### config.mk
export PLATFORM = asap7
export DESIGN_NAME = pwd_lock_ctrl_flat
export DESIGN_NICKNAME = d
export VERILOG_FILES = /design/src/rtl/pwd_lock_pkg.sv /design/src/rtl/pwd_lock_ctrl_if.sv /design/src/rtl/pwd_lock_ctrl_lock_timer.sv /design/src/rtl/pwd_lock_ctrl.sv /design/src/flat_wrapper.sv
export SDC_FILE = /design/constraint.sdc
export NUM_CORES = 1
export LEC_CHECK = 0
export CAP_MARGIN = 20
export CELL_PAD_IN_SITES_DETAIL_PLACEMENT = 2
export CELL_PAD_IN_SITES_GLOBAL_PLACEMENT = 2
export CORE_ASPECT_RATIO = 1.2
export CORE_MARGIN = 0.5
export CORE_UTILIZATION = 44
export CORNER = BC
export CTS_CLUSTER_DIAMETER = 30
export DETAILED_ROUTE_END_ITERATION = 16
export DONT_BUFFER_PORTS = 1
export GPL_TIMING_DRIVEN = 0
export PLACE_DENSITY = 0.82
export REMOVE_ABC_BUFFERS = 1
export SETUP_SLACK_MARGIN = 30.0
export SLEW_MARGIN = 20
export SYNTH_ARGS = -nofsm -noshare
export SYNTH_HDL_FRONTEND = slang
export SYNTH_SLANG_ARGS = --single-unit
### constraint.sdc
# times in ps, capacitances in fF
create_clock -name clk -period 280 [get_ports clk]
set_clock_uncertainty 15 [all_clocks]
set_input_delay 14 -clock clk [delete_from_list [all_inputs] [get_ports clk]]
set_output_delay 14 -clock clk [all_outputs]
set_load 2 [all_outputs]
### src/rtl/pwd_lock_pkg.sv
// Shared types for the password-lock controller: FSM state encoding and
// same-cycle command arbitration.
package pwd_lock_pkg;

    localparam int STATE_W = 3;

    typedef enum logic [STATE_W-1:0] {
        S_IDLE    = 3'd0,
        S_ENTRY   = 3'd1,
        S_ERR     = 3'd2,
        S_LOCKOUT = 3'd3,
        S_OPEN    = 3'd4,
        S_SETPW   = 3'd5
    } state_e;

    // Listed in falling priority after CMD_NONE
    typedef enum logic [2:0] {
        CMD_NONE  = 3'd0,
        CMD_EXIT  = 3'd1,
        CMD_CHECK = 3'd2,
        CMD_SETPW = 3'd3,
        CMD_DIGIT = 3'd4
    } cmd_e;

    function automatic cmd_e decode_cmd(input logic exit_req, input logic check_req,
                                        input logic setpw_req, input logic digit_req);
        if (exit_req)       return CMD_EXIT;
        else if (check_req) return CMD_CHECK;
        else if (setpw_req) return CMD_SETPW;
        else if (digit_req) return CMD_DIGIT;
        else                return CMD_NONE;
    endfunction

endpackage

### src/rtl/pwd_lock_ctrl_if.sv
// Command/digit inputs and status outputs of the password-lock controller.
interface pwd_lock_ctrl_if #(
    parameter int DIGIT_W    = 8,
    parameter int MAX_TRIES  = 3,
    parameter int LOCK_TICKS = 60
);
    localparam int REM_W  = $clog2(LOCK_TICKS + 1);
    localparam int FAIL_W = $clog2(MAX_TRIES + 1);

    logic               cmd_start;
    logic               cmd_check;
    logic               cmd_exit;
    logic               cmd_setpw;
    logic               dig_valid;
    logic [DIGIT_W-1:0] dig;
    logic [2:0]         state;
    logic               unlocked;
    logic               err_pulse;
    logic               lock_pulse;
    logic [REM_W-1:0]   remain;
    logic [FAIL_W-1:0]  fails;

    modport master (
        output cmd_start, cmd_check, cmd_exit, cmd_setpw, dig_valid, dig,
        input  state, unlocked, err_pulse, lock_pulse, remain, fails
    );

    modport slave (
        input  cmd_start, cmd_check, cmd_exit, cmd_setpw, dig_valid, dig,
        output state, unlocked, err_pulse, lock_pulse, remain, fails
    );

endinterface

### src/rtl/pwd_lock_ctrl_lock_timer.sv
// Loadable lockout down-counter; done flags the tick that takes remain from 1 to 0.
module lock_timer #(
    parameter int LOCK_TICKS = 60,
    parameter int REM_W      = $clog2(LOCK_TICKS + 1)
) (
    input  logic             clk,
    input  logic             rst,
    input  logic             load,
    input  logic             tick,
    output logic [REM_W-1:0] remain,
    output logic             done
);

    always_ff @(posedge clk or posedge rst) begin
        if (rst)
            remain <= '0;
        else if (load)
            remain <= REM_W'(LOCK_TICKS);
        else if (tick && (remain != '0))
            remain <= remain - REM_W'(1);
    end

    // Load has priority, so a tick coinciding with a reload never counts
    assign done = tick && !load && (remain == REM_W'(1));

endmodule

### src/rtl/pwd_lock_ctrl.sv
// Password-lock controller: N-digit code entry, failed-attempt counting,
// timed lockout and in-field code change. All outputs are registered.
module pwd_lock_ctrl
    import pwd_lock_pkg::*;
#(
    parameter int                          DIGIT_W    = 8,
    parameter int                          CODE_LEN   = 3,
    parameter int                          MAX_TRIES  = 3,
    parameter int                          LOCK_TICKS = 60,
    parameter logic [CODE_LEN*DIGIT_W-1:0] INIT_CODE  = '0
) (
    input  logic           clk,
    input  logic           rst,
    input  logic           tick,
    pwd_lock_ctrl_if.slave bus
);

    localparam int CODE_W = CODE_LEN * DIGIT_W;
    localparam int IDX_W  = $clog2(CODE_LEN + 1);
    localparam int REM_W  = $clog2(LOCK_TICKS + 1);
    localparam int FAIL_W = $clog2(MAX_TRIES + 1);

    state_e              state_q, state_n;
    logic [IDX_W-1:0]    idx_q, idx_n;
    logic                bad_q, bad_n;
    logic [FAIL_W-1:0]   fails_q, fails_n;
    logic [CODE_W-1:0]   code_q, code_n;
    logic [CODE_W-1:0]   shadow_q, shadow_n;
    logic                err_q, err_n;
    logic                lock_q, lock_n;
    logic                unlocked_q, unlocked_n;

    cmd_e                cmd;
    logic [DIGIT_W-1:0]  cur_digit;
    logic                idx_full;
    logic [FAIL_W-1:0]   fails_inc;
    logic                tmr_load;
    logic                tmr_done;
    logic [REM_W-1:0]    remain;

    assign cmd       = decode_cmd(bus.cmd_exit, bus.cmd_check, bus.cmd_setpw, bus.dig_valid);
    assign idx_full  = (idx_q == IDX_W'(CODE_LEN));
    assign fails_inc = fails_q + FAIL_W'(1);

    always_comb begin
        cur_digit = '0;
        for (int unsigned i = 0; i < CODE_LEN; i++) begin
            if (idx_q == IDX_W'(i))
                cur_digit = code_q[i*DIGIT_W +: DIGIT_W];
        end
    end

    lock_timer #(
        .LOCK_TICKS (LOCK_TICKS),
        .REM_W      (REM_W)
    ) u_lock_timer (
        .clk    (clk),
        .rst    (rst),
        .load   (tmr_load),
        .tick   (tick && (state_q == S_LOCKOUT)),
        .remain (remain),
        .done   (tmr_done)
    );

    always_comb begin
        state_n  = state_q;
        idx_n    = idx_q;
        bad_n    = bad_q;
        fails_n  = fails_q;
        code_n   = code_q;
        shadow_n = shadow_q;
        err_n    = 1'b0;
        lock_n   = 1'b0;
        tmr_load = 1'b0;

        case (state_q)
            S_IDLE: begin
                if (bus.cmd_start)
                    state_n = S_ENTRY;
            end

            S_ENTRY: begin
                case (cmd)
                    CMD_EXIT: begin
                        idx_n = '0;
                        bad_n = 1'b0;
                    end
                    CMD_CHECK: begin
                        idx_n = '0;
                        bad_n = 1'b0;
                        if (idx_full && !bad_q) begin
                            state_n = S_OPEN;
                            fails_n = '0;
                        end else begin
                            fails_n = fails_inc;
                            err_n   = 1'b1;
                            if (fails_inc == FAIL_W'(MAX_TRIES)) begin
                                state_n  = S_LOCKOUT;
                                lock_n   = 1'b1;
                                tmr_load = 1'b1;
                            end else begin
                                state_n = S_ERR;
                            end
                        end
                    end
                    CMD_DIGIT: begin
                        if (idx_full) begin
                            bad_n = 1'b1;
                        end else begin
                            if (bus.dig != cur_digit)
                                bad_n = 1'b1;
                            idx_n = idx_q + IDX_W'(1);
                        end
                    end
                    default: ;
                endcase
            end

            S_ERR: state_n = S_ENTRY;

            S_LOCKOUT: begin
                if (tmr_done) begin
                    state_n = S_ENTRY;
                    fails_n = '0;
                end
            end

            S_OPEN: begin
                case (cmd)
                    CMD_EXIT: state_n = S_ENTRY;
                    CMD_SETPW: begin
                        state_n = S_SETPW;
                        idx_n   = '0;
                        bad_n   = 1'b0;
                    end
                    default: ;
                endcase
            end

            S_SETPW: begin
                case (cmd)
                    CMD_EXIT: begin
                        state_n = S_OPEN;
                        idx_n   = '0;
                        bad_n   = 1'b0;
                    end
                    CMD_CHECK: begin
                        state_n = S_OPEN;
                        idx_n   = '0;
                        bad_n   = 1'b0;
                        if (idx_full && !bad_q)
                            code_n = shadow_q;
                        else
                            err_n = 1'b1;
                    end
                    CMD_DIGIT: begin
                        if (idx_full) begin
                            bad_n = 1'b1;
                        end else begin
                            for (int unsigned i = 0; i < CODE_LEN; i++) begin
                                if (idx_q == IDX_W'(i))
                                    shadow_n[i*DIGIT_W +: DIGIT_W] = bus.dig;
                            end
                            idx_n = idx_q + IDX_W'(1);
                        end
                    end
                    default: ;
                endcase
            end

            default: begin
                state_n = S_IDLE;
                idx_n   = '0;
                bad_n   = 1'b0;
            end
        endcase
    end

    // unlocked is decoded from the next state so it lines up with state_q
    assign unlocked_n = (state_n == S_OPEN) || (state_n == S_SETPW);

    always_ff @(posedge clk or posedge rst) begin
        if (rst) begin
            state_q    <= S_IDLE;
            idx_q      <= '0;
            bad_q      <= 1'b0;
            fails_q    <= '0;
            code_q     <= INIT_CODE;
            shadow_q   <= '0;
            err_q      <= 1'b0;
            lock_q     <= 1'b0;
            unlocked_q <= 1'b0;
        end else begin
            state_q    <= state_n;
            idx_q      <= idx_n;
            bad_q      <= bad_n;
            fails_q    <= fails_n;
            code_q     <= code_n;
            shadow_q   <= shadow_n;
            err_q      <= err_n;
            lock_q     <= lock_n;
            unlocked_q <= unlocked_n;
        end
    end

    assign bus.state      = state_q;
    assign bus.unlocked   = unlocked_q;
    assign bus.err_pulse  = err_q;
    assign bus.lock_pulse = lock_q;
    assign bus.remain     = remain;
    assign bus.fails      = fails_q;

endmodule

### src/flat_wrapper.sv
// flat-port wrapper written by rule: the top's interface ports become plain ports
module pwd_lock_ctrl_flat import pwd_lock_pkg::*;
#(
    parameter int                          DIGIT_W    = 8,
    parameter int                          CODE_LEN   = 3,
    parameter int                          MAX_TRIES  = 3,
    parameter int                          LOCK_TICKS = 60,
    parameter logic [CODE_LEN*DIGIT_W-1:0] INIT_CODE  = '0
)
  (clk, rst, tick, bus_cmd_start, bus_cmd_check, bus_cmd_exit, bus_cmd_setpw, bus_dig_valid, bus_dig, bus_state, bus_unlocked, bus_err_pulse, bus_lock_pulse, bus_remain, bus_fails);
  pwd_lock_ctrl_if #(.DIGIT_W(DIGIT_W), .MAX_TRIES(MAX_TRIES), .LOCK_TICKS(LOCK_TICKS)) bus_i ();
  input  logic clk;
  input  logic rst;
  input  logic tick;
  input wire logic [$bits(bus_i.cmd_start)-1:0] bus_cmd_start;
  input wire logic [$bits(bus_i.cmd_check)-1:0] bus_cmd_check;
  input wire logic [$bits(bus_i.cmd_exit)-1:0] bus_cmd_exit;
  input wire logic [$bits(bus_i.cmd_setpw)-1:0] bus_cmd_setpw;
  input wire logic [$bits(bus_i.dig_valid)-1:0] bus_dig_valid;
  input wire logic [$bits(bus_i.dig)-1:0] bus_dig;
  output wire logic [$bits(bus_i.state)-1:0] bus_state;
  output wire logic [$bits(bus_i.unlocked)-1:0] bus_unlocked;
  output wire logic [$bits(bus_i.err_pulse)-1:0] bus_err_pulse;
  output wire logic [$bits(bus_i.lock_pulse)-1:0] bus_lock_pulse;
  output wire logic [$bits(bus_i.remain)-1:0] bus_remain;
  output wire logic [$bits(bus_i.fails)-1:0] bus_fails;
  assign bus_i.cmd_start = bus_cmd_start;
  assign bus_i.cmd_check = bus_cmd_check;
  assign bus_i.cmd_exit = bus_cmd_exit;
  assign bus_i.cmd_setpw = bus_cmd_setpw;
  assign bus_i.dig_valid = bus_dig_valid;
  assign bus_i.dig = bus_dig;
  assign bus_state = bus_i.state;
  assign bus_unlocked = bus_i.unlocked;
  assign bus_err_pulse = bus_i.err_pulse;
  assign bus_lock_pulse = bus_i.lock_pulse;
  assign bus_remain = bus_i.remain;
  assign bus_fails = bus_i.fails;
  pwd_lock_ctrl #(.DIGIT_W(DIGIT_W), .CODE_LEN(CODE_LEN), .MAX_TRIES(MAX_TRIES), .LOCK_TICKS(LOCK_TICKS), .INIT_CODE(INIT_CODE)) u_core (.clk(clk), .rst(rst), .tick(tick), .bus(bus_i));
endmodule
# Word level (Yosys, flattened, before mapping)
# Index checks and enable logic that the tools add are counted.
# W data, S select, Z words.
# op_classes
bitwise	2
n_reduce_logical	23
muxes	39
n_addsub	3
n_eq_ne	26
# op_table
op	count
$mux W3	9
$mux W8	3
$pmux W3 S6	1
$reduce_and A4 Y1	4
$eq A3 B3 Y1 const B	5
$eq A3 B2 Y1 const B	4
$mux W1	12
$mux W6	2
$mux W2	5
$ne A3 B2 Y1 const B	3
$ne A8 B8 Y1	1
$pmux W2 S2	2
$eq A2 B2 Y1 const B	3
$eq A3 B1 Y1 const B	2
$eq A6 B1 Y1 const B	1
$ne A2 B1 Y1 const B	3
$pmux W2 S3	1
$pmux W3 S2	1
$reduce_and A3 Y1	2
$reduce_and A6 Y1	1
$reduce_bool A6 Y1	1
$sub A6 B1 Y6 const B	1
$logic_and A1 B1 Y1	5
$add A2 B1 Y2 const B	2
14 further kinds	19
# word_totals
regBits	65
word_cells	105
in_bits	16

# Logic depth before layout (Yosys ltp)
# Gate-level depths: netlist of run 1.
# logic_depth
depth_word	14
ltp_mapped	9
ltp_nobuf	7

# By module
# From an unflattened synthesis of run 1, not the netlist that was laid out.
# hier_totals
cells_unflattened	355
hier_area_um2	51.526
# modules_own_cells
module	instances	cells_each	area_per_inst_um2	seq_area_each_um2
pwd_lock_ctrl	1	316	46.131	21.987
lock_timer	1	39	5.395	2.274

# Least setup slack after synthesis of run 1
# No wires, ideal clock.
# synth_path
path_kind	register to register
from	reg u_core.idx_q[1]
to	reg u_core.shadow_q[0]
t_required_ps	250.4
setup_ps	14.6
t_arrival_ps	197.6
path_stages_with_launch	9
slack_ps	52.8
cell_sequence	DFFASRHQNx1 -> OA211x2 -> AND4x2 -> INVx2 -> OR3x1 -> BUFx6f -> BUFx12f -> NAND2x1 -> OA21x2
# synth_between
elab_chain_len	3
# synth_rtl
element	line_no	rtl
start, declared	pwd_lock_ctrl.sv:24	logic [IDX_W-1:0] idx_q, idx_n;
start signal, assigned	pwd_lock_ctrl.sv:195	idx_q <= idx_n;
$eq A2 B2 Y1	pwd_lock_ctrl.sv:42	assign idx_full = (idx_q == IDX_W'(CODE_LEN));
$not A1 Y1 (no source line)	--	
$reduce_and A4 Y1 (no source line) *	--	
end signal, assigned	pwd_lock_ctrl.sv:199	shadow_q <= shadow_n;
end, declared	pwd_lock_ctrl.sv:28	logic [CODE_W-1:0] shadow_q, shadow_n;
# Mark *: on every way between the ends. The rest lies on a longest branch, timed or not.
# A chain may end at the register's enable or synchronous reset.

# Worst setup path in the final report of run 1
# layout_path
from	reg u_core.idx_q[1]
to	reg u_core.bad_q
# layout_between
elab_chain_len	7
# layout_rtl
element	line_no	rtl
$logic_not A2 Y1	pwd_lock_ctrl.sv:48	if (idx_q == IDX_W'(i))
$mux W8 (3 in series)	pwd_lock_ctrl.sv:48	
$ne A8 B8 Y1	pwd_lock_ctrl.sv:110	if (bus.dig != cur_digit)
$ne A4 B2 Y1 (no source line)	--	
$reduce_and A6 Y1 (no source line)	--	
end signal, assigned	pwd_lock_ctrl.sv:196	bad_q <= bad_n;
end, declared	pwd_lock_ctrl.sv:25	logic bad_q, bad_n;
# Parallel ways exist; a longest one is shown, timed or not.

==> impl_metrics.yaml, run 1 <==
placed_design:
  portBuffers: 0
  dp.cells: 464
  place_area_um2: 53.38
  place_congestion: 0.5264
  place_hpwl_um: 663.2
  pre_cts_slack_ps: -16.02
clock_network:
  htreeDepth: 3
  cts_buffers: 9
  path_clk_slew_ps: 16
  cts.sinks: 64
  ctsRootBufferMaster: "BUFx4"
  cts_tree: "done"
  clock_latency_ps: 46
  cts.path.max_buffers: 2
sta:
  setup_slack_ps: 38.08
  finalCritPeriodShare: 0.8640
  min_period_ps: 241.9
  rsz0062_at_grt: "no"
  maxSlewViolCount: 0
  clock.fmax_ghz: 4.134
  max-slew-margin-rel: 0.6241
  hold_violations: 0
  tightestPinTransition_ps: 120.3
  finalSetupViolCount: 0
floorplan:
  dieArea_um2: 134.8
  dieWidth_um: 10.68
  rows: 42
  dieHeight_um: 12.62
  pin_count: 30
  coreArea_um2: 109.0
  initial_core_util: 0.4543
power_and_ir_drop:
  power_density_mw_per_mm2: 15510
  p_leak_nw: 35.96
  ir_worst_vdd_uv: 5473
min_path:
  hold_end: "u_core.bus.state[1]"
  hold_depth: 5
  hold_path.class: "primary input to flop"
  min-delay-start: "tick"
synthesis:
  synth_xor_area_frac: 0.02267
  syn_area_per_cell_um2: 0.1487
  synth_area_leaders: "DFFASRHQNx1 (49%), OA21x2 (8.2%), NAND2x1 (7.2%)"
  ys_ff_latch: 64
  yosysTopAreaCell: "DFFASRHQNx1"
  synth_cell_types: 32
  yosysWarnings: 1
  synth.top_cell.area_share: 0.4900
  yosysSeqAreaShare: 0.4900
  synth_cells: 333
  syn_area_um2: 49.51
  synth-compound-area-share: 0.2055
  synth_comb_area_leader: "simple AND/OR/NAND/NOR gates"
  synthSimpleGateAreaFrac: 0.2076
  yosys.area_share.adder: 0
finish:
  fin_nets: 474
  syn_to_final_growth_pct: 22.47
  nFillCells: 742
  diodes: 0
  design_area_um2: 60.64
  final_util: 0.5563
  layout.cells.non_filler: 546
  drive_above_1_share: 0.3874
  regArea_um2: 24.26
  multi_input_area_um2: 21.68
  final_cell_mix: "DFFASRHQNx1 (64), TIEHIx1 (64), BUFx2 (53)"
route:
  detail-route-antenna-nets: 0
  vias_per_cell: 6.353
  wl_per_cell_um: 2.088
  wl_um: 1140
  drt-m2-wl_um: 412
  route.detailed.drc: 0
  drtIter0Drc: 60
  dr.pass1.iters: 4
  m4_wirelength_um: 66
  vias: 3469
  wl_m3_um: 643
job:
  max_cap_viol_count: 0
setup_path:
  setup.worst_path.start: "u_core.idx_q[1]"
  reg2reg_to: "u_core.bad_q"
  rr_worst_depth: 9
  startpoint_type: "flop"
  arrival_ps: 267
  critPathRequiredTime_ps: 305
  crit_path_end_kind: "flop"
  rrSetupSlack_ps: 38
  crit_type: "flop to flop"
  r2r-start: "u_core.idx_q[1]"
  crit_path_max_fanout: 8
outcome:
  outcome: "finished clean"
global_route:
  groute.usage.overall: 0.1075
  grt_overflow_total: 0
  grt_max_degree: 33
  grt_pass1_vias: 3568
  grt_first_pass_wirelength_um: 1800
## cells by family after synthesis
group / after synthesis
DFF: 64
buffers and inverters: 53
xor gates and xnor gates: 7
and+or+nand+nor: 114
AOI/OAI and AO/OA: 94
other: 1
## worst max-delay path, cell delays in order, from the launching register on
cell,delay [ps]
DFFASRHQNx1,48
BUFx3,20
BUFx6f,14
BUFx3,18
AND2x2,23
AO32x1,26
XNOR2x2,22
AND4x1,24
AO31x2,18
AOI21x1,7
## metrics by stage
stage	TNS [ps]	hold slack (ps)	total power [mW]
after floorplan	0	3.884	0.5870
after global placement	-192.0	4.172	0.6123
after detailed placement	-228.0	-4.093	0.6168
after CTS	0	0.2758	0.9315
after global routing	0	1.482	0.9700
final	0	3.132	0.9404
## power by group
part | internal (mW) | total, mW | switching [mW]
Combinational | 0.132 | 0.283 | 0.151
Sequential | 0.332 | 0.368 | 0.0359
Clock | 0.166 | 0.289 | 0.123
## area by class of cell
| type | count | area share |
|---|---|---|
| Sequential cell | 64 | 0.4001 |
| Multi-Input combinational cell | 215 | 0.3575 |
| Timing Repair Buffer | 69 | 0.09642 |
| Tie cell | 64 | 0.04616 |
| Tap cell | 84 | 0.04039 |
| Clock buffer | 14 | 0.03054 |
| Inverter | 35 | 0.02741 |
| Clock inverter | 1 | 0.001443 |
## cell usage after synthesis
library cell,number
DFFASRHQNx1,64
NAND2x1,41
OA21x2,40
INVx1,29
AND2x2,28
AOI21x1,24
AO21x1,17
OR3x1,12
AND3x1,11
NOR2x1,8
AND4x1,7
BUFx2,7
XNOR2x2,6
BUFx3,5
INVx2,5
AO221x1,4
AO32x1,4
AND5x1,2
BUFx12f,2
BUFx4f,2
BUFx6f,2
OA211x2,2
OR5x1,2
AND2x4,1
AND4x2,1
AO222x2,1
AO31x2,1
INVx3,1
OAI21x1,1
OR2x2,1
TIEHIx1,1
XOR2x2,1
## timing repair
| item | 4_1_cts | 5_1_grt |
|---|---|---|
| hold endpoints to repair | 97 | 0 |
| setup buffers | 8 | 6 |
| pin swaps | 0 | 1 |
| setup endpoints to repair | 56 | 5 |
| hold buffers | 53 | 0 |
| gates resized for setup | 4 | 3 |
## sequential cells by signal (all words and copies together), names as in the netlist
register                    flops
u_core.code_q                  24
u_core.bus.state                3
u_core.u_lock_timer.remain      6
u_core.idx_q                    2
u_core.bad_q                    1
u_core.bus.err_pulse            1
u_core.bus.fails                2
u_core.shadow_q                24
u_core.bus.lock_pulse           1
## worst max-delay path by stage
stage                           to  depth (start not counted)  slack, ps
2_1_floorplan  u_core.shadow_q[16]                          6         20
3_3_place_gp    u_core.shadow_q[2]                          6        -14
3_5_place_dp    u_core.shadow_q[0]                          6        -16
4_1_cts        u_core.shadow_q[19]                          7         33
5_1_grt               u_core.bad_q                          9         31
6_report              u_core.bad_q                          9         38
## layer usage
metal / vias up / track usage / part of all wire
M6: 0 / 0 / 0
M3: 123 / 0.2395 / 0.56
M2: 2024 / 0.2288 / 0.36
M7: - / 0 / 0
M1: 1300 / - / -
M4: 22 / 0.02786 / 0.058
M5: 0 / 0.02303 / 0.016
Power figures use the tool's default switching activity.
==> inputs of run 2 (changes only) <==
Settings changed: CORE_UTILIZATION 44 to 30, PLACE_DENSITY 0.82 to 0.6, TNS_END_PERCENT set to 5.
==> run 2 against run 1 <==
Core utilization decreased by 18 points. Setup slack worse by 1.8 ps. Hold slack worse by 0.31 ps. Routed wire length is 3.0% lower. Final cell count increased by 3.8%. Sequential cell count unchanged. Clock power decreased by 10%. Critical path type unchanged.
==> impl_metrics.yaml, run 2 (synthesis gave the netlist of run 1 again) <==
finish:
  diodes: 0
  drive_above_1_share: 0.3892
  largest_registers: "u_core.code_q x24, u_core.shadow_q x24, u_core.u_lock_timer.remain x6"
  final_util: 0.3785
  regArea_um2: 24.26
  layout_commonest_cell: "BUFx2"
  multi_input_area_um2: 21.64
  syn_to_final_growth_pct: 22.79
  nFillCells: 981
  final_cell_mix: "BUFx2 (65), DFFASRHQNx1 (64), TIEHIx1 (64)"
  fin_nets: 476
  design_area_um2: 60.80
clock_network:
  cts.sinks: 64
  path_clk_slew_ps: 16
  cts.path.max_buffers: 2
  cts_tree: "done"
  clock_latency_ps: 46
  htreeDepth: 3
  ctsRootBufferMaster: "BUFx4"
  cts_buffers: 9
route:
  vias_per_cell: 6.042
  vias: 3426
  dr.pass1.iters: 3
  detail-route-antenna-nets: 0
  drtIter0Drc: 75
  route.detailed.drc: 0
  wl_per_cell_um: 1.951
  wl_um: 1106
setup_path:
  arrival_ps: 262
  rr_worst_depth: 6
  crit_type: "flop to flop"
  crit_path_end_kind: "flop"
  startpoint_type: "flop"
  crit_path_max_fanout: 16
  critPathRequiredTime_ps: 298
global_route:
  groute.usage.overall: 0.07523
  grt_max_degree: 30
  grt_first_pass_wirelength_um: 1785
  grt_pass1_vias: 3506
  grt_overflow_total: 0
sta:
  tightestPinTransition_ps: 119.2
  hold_violations: 0
  finalSetupViolCount: 0
  tns_ps: 0
  maxSlewViolCount: 0
  clock.fmax_ghz: 4.104
  max-slew-margin-rel: 0.6276
  finalCritPeriodShare: 0.8703
  rsz0062_at_grt: "yes"
  min_period_ps: 243.7
  setup_slack_ps: 36.31
  whs_ps: 2.821
floorplan:
  dieWidth_um: 12.73
  pin_count: 30
  dieHeight_um: 15.07
  coreArea_um2: 160.6
  dieArea_um2: 191.8
  initial_core_util: 0.3083
  rows: 51
placed_design:
  pre_cts_slack_ps: -16.57
  place_hpwl_um: 672.7
  place_congestion: 0.5252
  place_area_um2: 53.90
  portBuffers: 0
outcome:
  outcome: "finished clean"
min_path:
  hold_path.class: "primary input to flop"
  hold_depth: 4
job:
  max_cap_viol_count: 0
power_and_ir_drop:
  ir_worst_vdd_uv: 2771
  p_leak_nw: 34.96
  power_density_mw_per_mm2: 14840
## run 2: report_power, final
part	internal [mW]	total [mW]	leakage (nW)	switching [mW]
combinational	0.130	0.273	25.8	0.142
sequential	0.332	0.369	7.91	0.0377
clock	0.134	0.260	1.29	0.127
## run 2: final timing paths
path	startpoint	to	slack (ps)
worst min-delay path	bus_dig[6]	u_core.bad_q	3
max in group asynchronous	rst	u_core.code_q[17]	167
min in group asynchronous	rst	u_core.u_lock_timer.remain[4]	7
worst min register to register	u_core.code_q[7]	u_core.code_q[7]	23
worst max-delay path	u_core.bus.state[1]	u_core.shadow_q[15]	36
worst max register to register	u_core.bus.state[1]	u_core.shadow_q[15]	36
## run 2: timing repair
action | in CTS | in global routing
gates cloned | 0 | 0
gates resized for setup | 4 | 1
hold buffers | 61 | 1
hold endpoints to repair | 98 | 1
setup endpoints to repair | 57 | 23
setup buffers | 7 | 0
## run 2: cell type report
type | instances | area share
Timing Repair Buffer | 71 | 0.09496
Tie cell | 64 | 0.04604
Inverter | 35 | 0.02734
Multi-Input combinational cell | 215 | 0.3559
Sequential cell | 64 | 0.3990
Clock buffer | 14 | 0.02542
Tap cell | 102 | 0.04892
Clock inverter | 2 | 0.002398
## run 2: layer usage
layer	routed length (µm)	part of all wire	up-vias	GRT usage
M7	0	0	-	0
M6	0	0	0	0
M5	23	0.021	0	0.02614
M4	38	0.034	18	0.01727
M3	583	0.53	81	0.1591
M2	460	0.42	2022	0.1637
M1	-	-	1305	-
## run 2: stage by stage
| stage | std cells | power [mW] |
|---|---|---|
| 6_report | 567 | 0.9024 |
| 5_1_grt | 567 | 0.9367 |
| 4_1_cts | 566 | 0.9105 |
| 3_3_place_gp | 480 | 0.6137 |
| 3_5_place_dp | 482 | 0.6182 |
| 2_1_floorplan | 378 | 0.5870 |
## run 2: critical path, cell delays in order (launching register included)
cell and delay (ps):
DFFASRHQNx1 63, AND2x4 24, AND4x2 31, NAND2x1 43, NAND2x1 20, OA21x2 18
BUFx2 13
==> inputs of run 3 (changes only) <==
Settings changed: REMOVE_ABC_BUFFERS 1 to unset, SYNTH_HIERARCHICAL set to 1, SYNTH_MINIMUM_KEEP_SIZE set to 0.
==> run 3 against run 2 <==
Critical path depth is 3 higher. Sequential share of layout area is 2.7 points lower. Area after synthesis is 4.1% higher. Critical path type unchanged. Largest cell class unchanged. Highest routed layer unchanged.
==> impl_metrics.yaml, run 3 <==
sta:
  tightestPinTransition_ps: 110.0
  min_period_ps: 244.4
  setup_slack_ps: 35.65
  clock.fmax_ghz: 4.092
  finalSetupViolCount: 0
  maxSlewViolCount: 0
  tns_ps: 0
  rsz0062_at_grt: "yes"
  hold_violations: 0
  finalCritPeriodShare: 0.8727
  max-slew-margin-rel: 0.6564
min_path:
  hold_path.class: "primary input to flop"
  hold_depth: 5
clock_network:
  cts.sinks: 64
  cts.path.max_buffers: 2
  clock_latency_ps: 47
  path_clk_slew_ps: 15
  htreeDepth: 3
  ctsRootBufferMaster: "BUFx4"
  cts_tree: "done"
  cts_buffers: 9
route:
  drtIter0Drc: 54
  vias_per_cell: 6.052
  detail-route-antenna-nets: 0
  wl_per_cell_um: 2.124
  route.detailed.drc: 0
  vias: 3698
  dr.pass1.iters: 2
  wl_um: 1298
synthesis:
  ys_ff_latch: 64
  synthTopCellsByCount: "DFFASRHQNx1 (64), NAND2x1 (44), OA21x2 (44)"
  syn_area_um2: 51.53
  synth.most_common_cell: "DFFASRHQNx1"
  synthArstFlopShare: 1.000
  synth_cell_types: 36
  synthFlopType: "DFFASRHQNx1"
  synth_cells: 355
  yosysTopAreaCell: "DFFASRHQNx1"
  yosysSeqAreaShare: 0.4709
  syn_area_per_cell_um2: 0.1451
  yosysWarnings: 34
  synth_area_leaders: "DFFASRHQNx1 (47%), OA21x2 (8.7%), NAND2x1 (7.5%)"
  synth.top_cell.area_share: 0.4709
setup_path:
  startpoint_type: "flop"
  rr_worst_depth: 9
  critPathRequiredTime_ps: 299
  crit_type: "flop to flop"
  crit_path_max_fanout: 7
  crit_path_end_kind: "flop"
  arrival_ps: 263
placed_design:
  portBuffers: 0
  place_hpwl_um: 867.9
  place_congestion: 0.5271
  pre_cts_slack_ps: 6.401
finish:
  final_cell_mix: "BUFx2 (75), DFFASRHQNx1 (64), TIEHIx1 (64)"
  largest_registers: "u_core/code_q x24, u_core/shadow_q x24, u_core/u_lock_timer/remain x6"
  fin_nets: 517
  layout_commonest_cell: "BUFx2"
  nFillCells: 1054
  diodes: 0
  syn_to_final_growth_pct: 26.43
  drive_above_1_share: 0.4119
  regArea_um2: 24.26
  final_util: 0.3832
  multi_input_area_um2: 24.17
floorplan:
  rows: 53
  dieArea_um2: 199.1
  pin_count: 30
  initial_core_util: 0.3031
  coreArea_um2: 170.0
  dieHeight_um: 15.36
  dieWidth_um: 12.96
power_and_ir_drop:
  swShare: 0.3420
  ir_worst_vdd_uv: 2419
  pwr-share-seq: 0.397
  p_sw_mw: 0.3123
  total_power_mw: 0.9133
  power_density_mw_per_mm2: 14020
  pwr-share-comb: 0.315
  p_int_mw: 0.6009
  power.share.clock: 0.289
  p_leak_nw: 39.42
global_route:
  grt_first_pass_wirelength_um: 2009
  groute.usage.overall: 0.08459
  grt_overflow_total: 0
  grt_max_degree: 31
  grt_pass1_vias: 3831
outcome:
  outcome: "finished clean"
job:
  max_cap_viol_count: 0
[run 3: cell families (layout without fill, tap and decap cells)]
group	Yosys count	count (layout)	share of synthesized area
AOI/OAI and AO/OA	105	105	0.2199
xor gates and xnor gates	5	5	0.01556
buffers and inverters	53	141	0.06508
DFF	64	64	0.4709
other	2	64	0.001698
and+or+nand+nor	126	126	0.2269
[run 3: path summary, 6_finish.rpt]
| path | from | endpoint | slack (ps) |
|---|---|---|---|
| min | tick | u_core/u_lock_timer/remain[0] | 4 |
| min in group asynchronous | rst | u_core/shadow_q[21] | 11 |
| max reg2reg | u_core/bus.state[0] | u_core/bus.fails[0] | 36 |
| min reg2reg | u_core/code_q[7] | u_core/code_q[7] | 24 |
| max | u_core/bus.state[0] | u_core/bus.fails[0] | 36 |
| max in group asynchronous | rst | u_core/code_q[6] | 173 |
[run 3: per-layer routing]
| layer | GRT usage | up-vias | routed length [µm] |
|---|---|---|---|
| M1 | - | 1423 | - |
| M2 | 0.1684 | 2149 | 494 |
| M3 | 0.1933 | 90 | 726 |
| M6 | 0 | 0 | 0 |
| M5 | 0.02876 | 0 | 32 |
| M7 | 0 | - | 0 |
| M4 | 0.01793 | 36 | 44 |
[run 3: through the flow]
stage / area, µm² / hold slack (ps) / instances
finish: 65.14 / 4.178 / 611
global route: 65.14 / 1.984 / 611
floorplan: 54.27 / -3.382 / 417
CTS: 64.82 / 1.761 / 609
detailed placement: 57.69 / -4.195 / 524
global placement: 57.36 / -4.336 / 523
[run 3: cell type report]
cell class              instances  area share
repair buffers                 73     0.08684
flip-flops and latches         64      0.3724
clock buffers                  13     0.02350
multi-input cells             236      0.3711
plain buffers                  19     0.02887
well taps                     106     0.04745
tie cells                      64     0.04297
clock inverters                 2    0.002238
inverters                      34     0.02462
[run 3: power groups by stage]
stage | Sequential, mW | Clock, mW | Combinational [mW]
2_1_floorplan | 0.368 | 0 | 0.205
3_3_place_gp | 0.375 | 0 | 0.225
3_5_place_dp | 0.373 | 0 | 0.229
4_1_cts | 0.362 | 0.268 | 0.283
5_1_grt | 0.364 | 0.281 | 0.302
6_report | 0.362 | 0.264 | 0.288
[run 3: critical path, cell delays in order (launching register included)]
cell,delay (ps)
DFFASRHQNx1,54
INVx5,15
AND4x2,29
AND3x4,23
AND3x4,26
INVx3,10
AND4x1,15
INVx1,10
OA21x2,17
AO22x1,15
[run 3: timing repair]
item                       4_1_cts  5_1_grt
hold buffers                    66        0
pin swaps                        1        1
setup buffers                    4        2
hold endpoints to repair        80        0
setup endpoints to repair        3        2
gates resized for setup          6        3
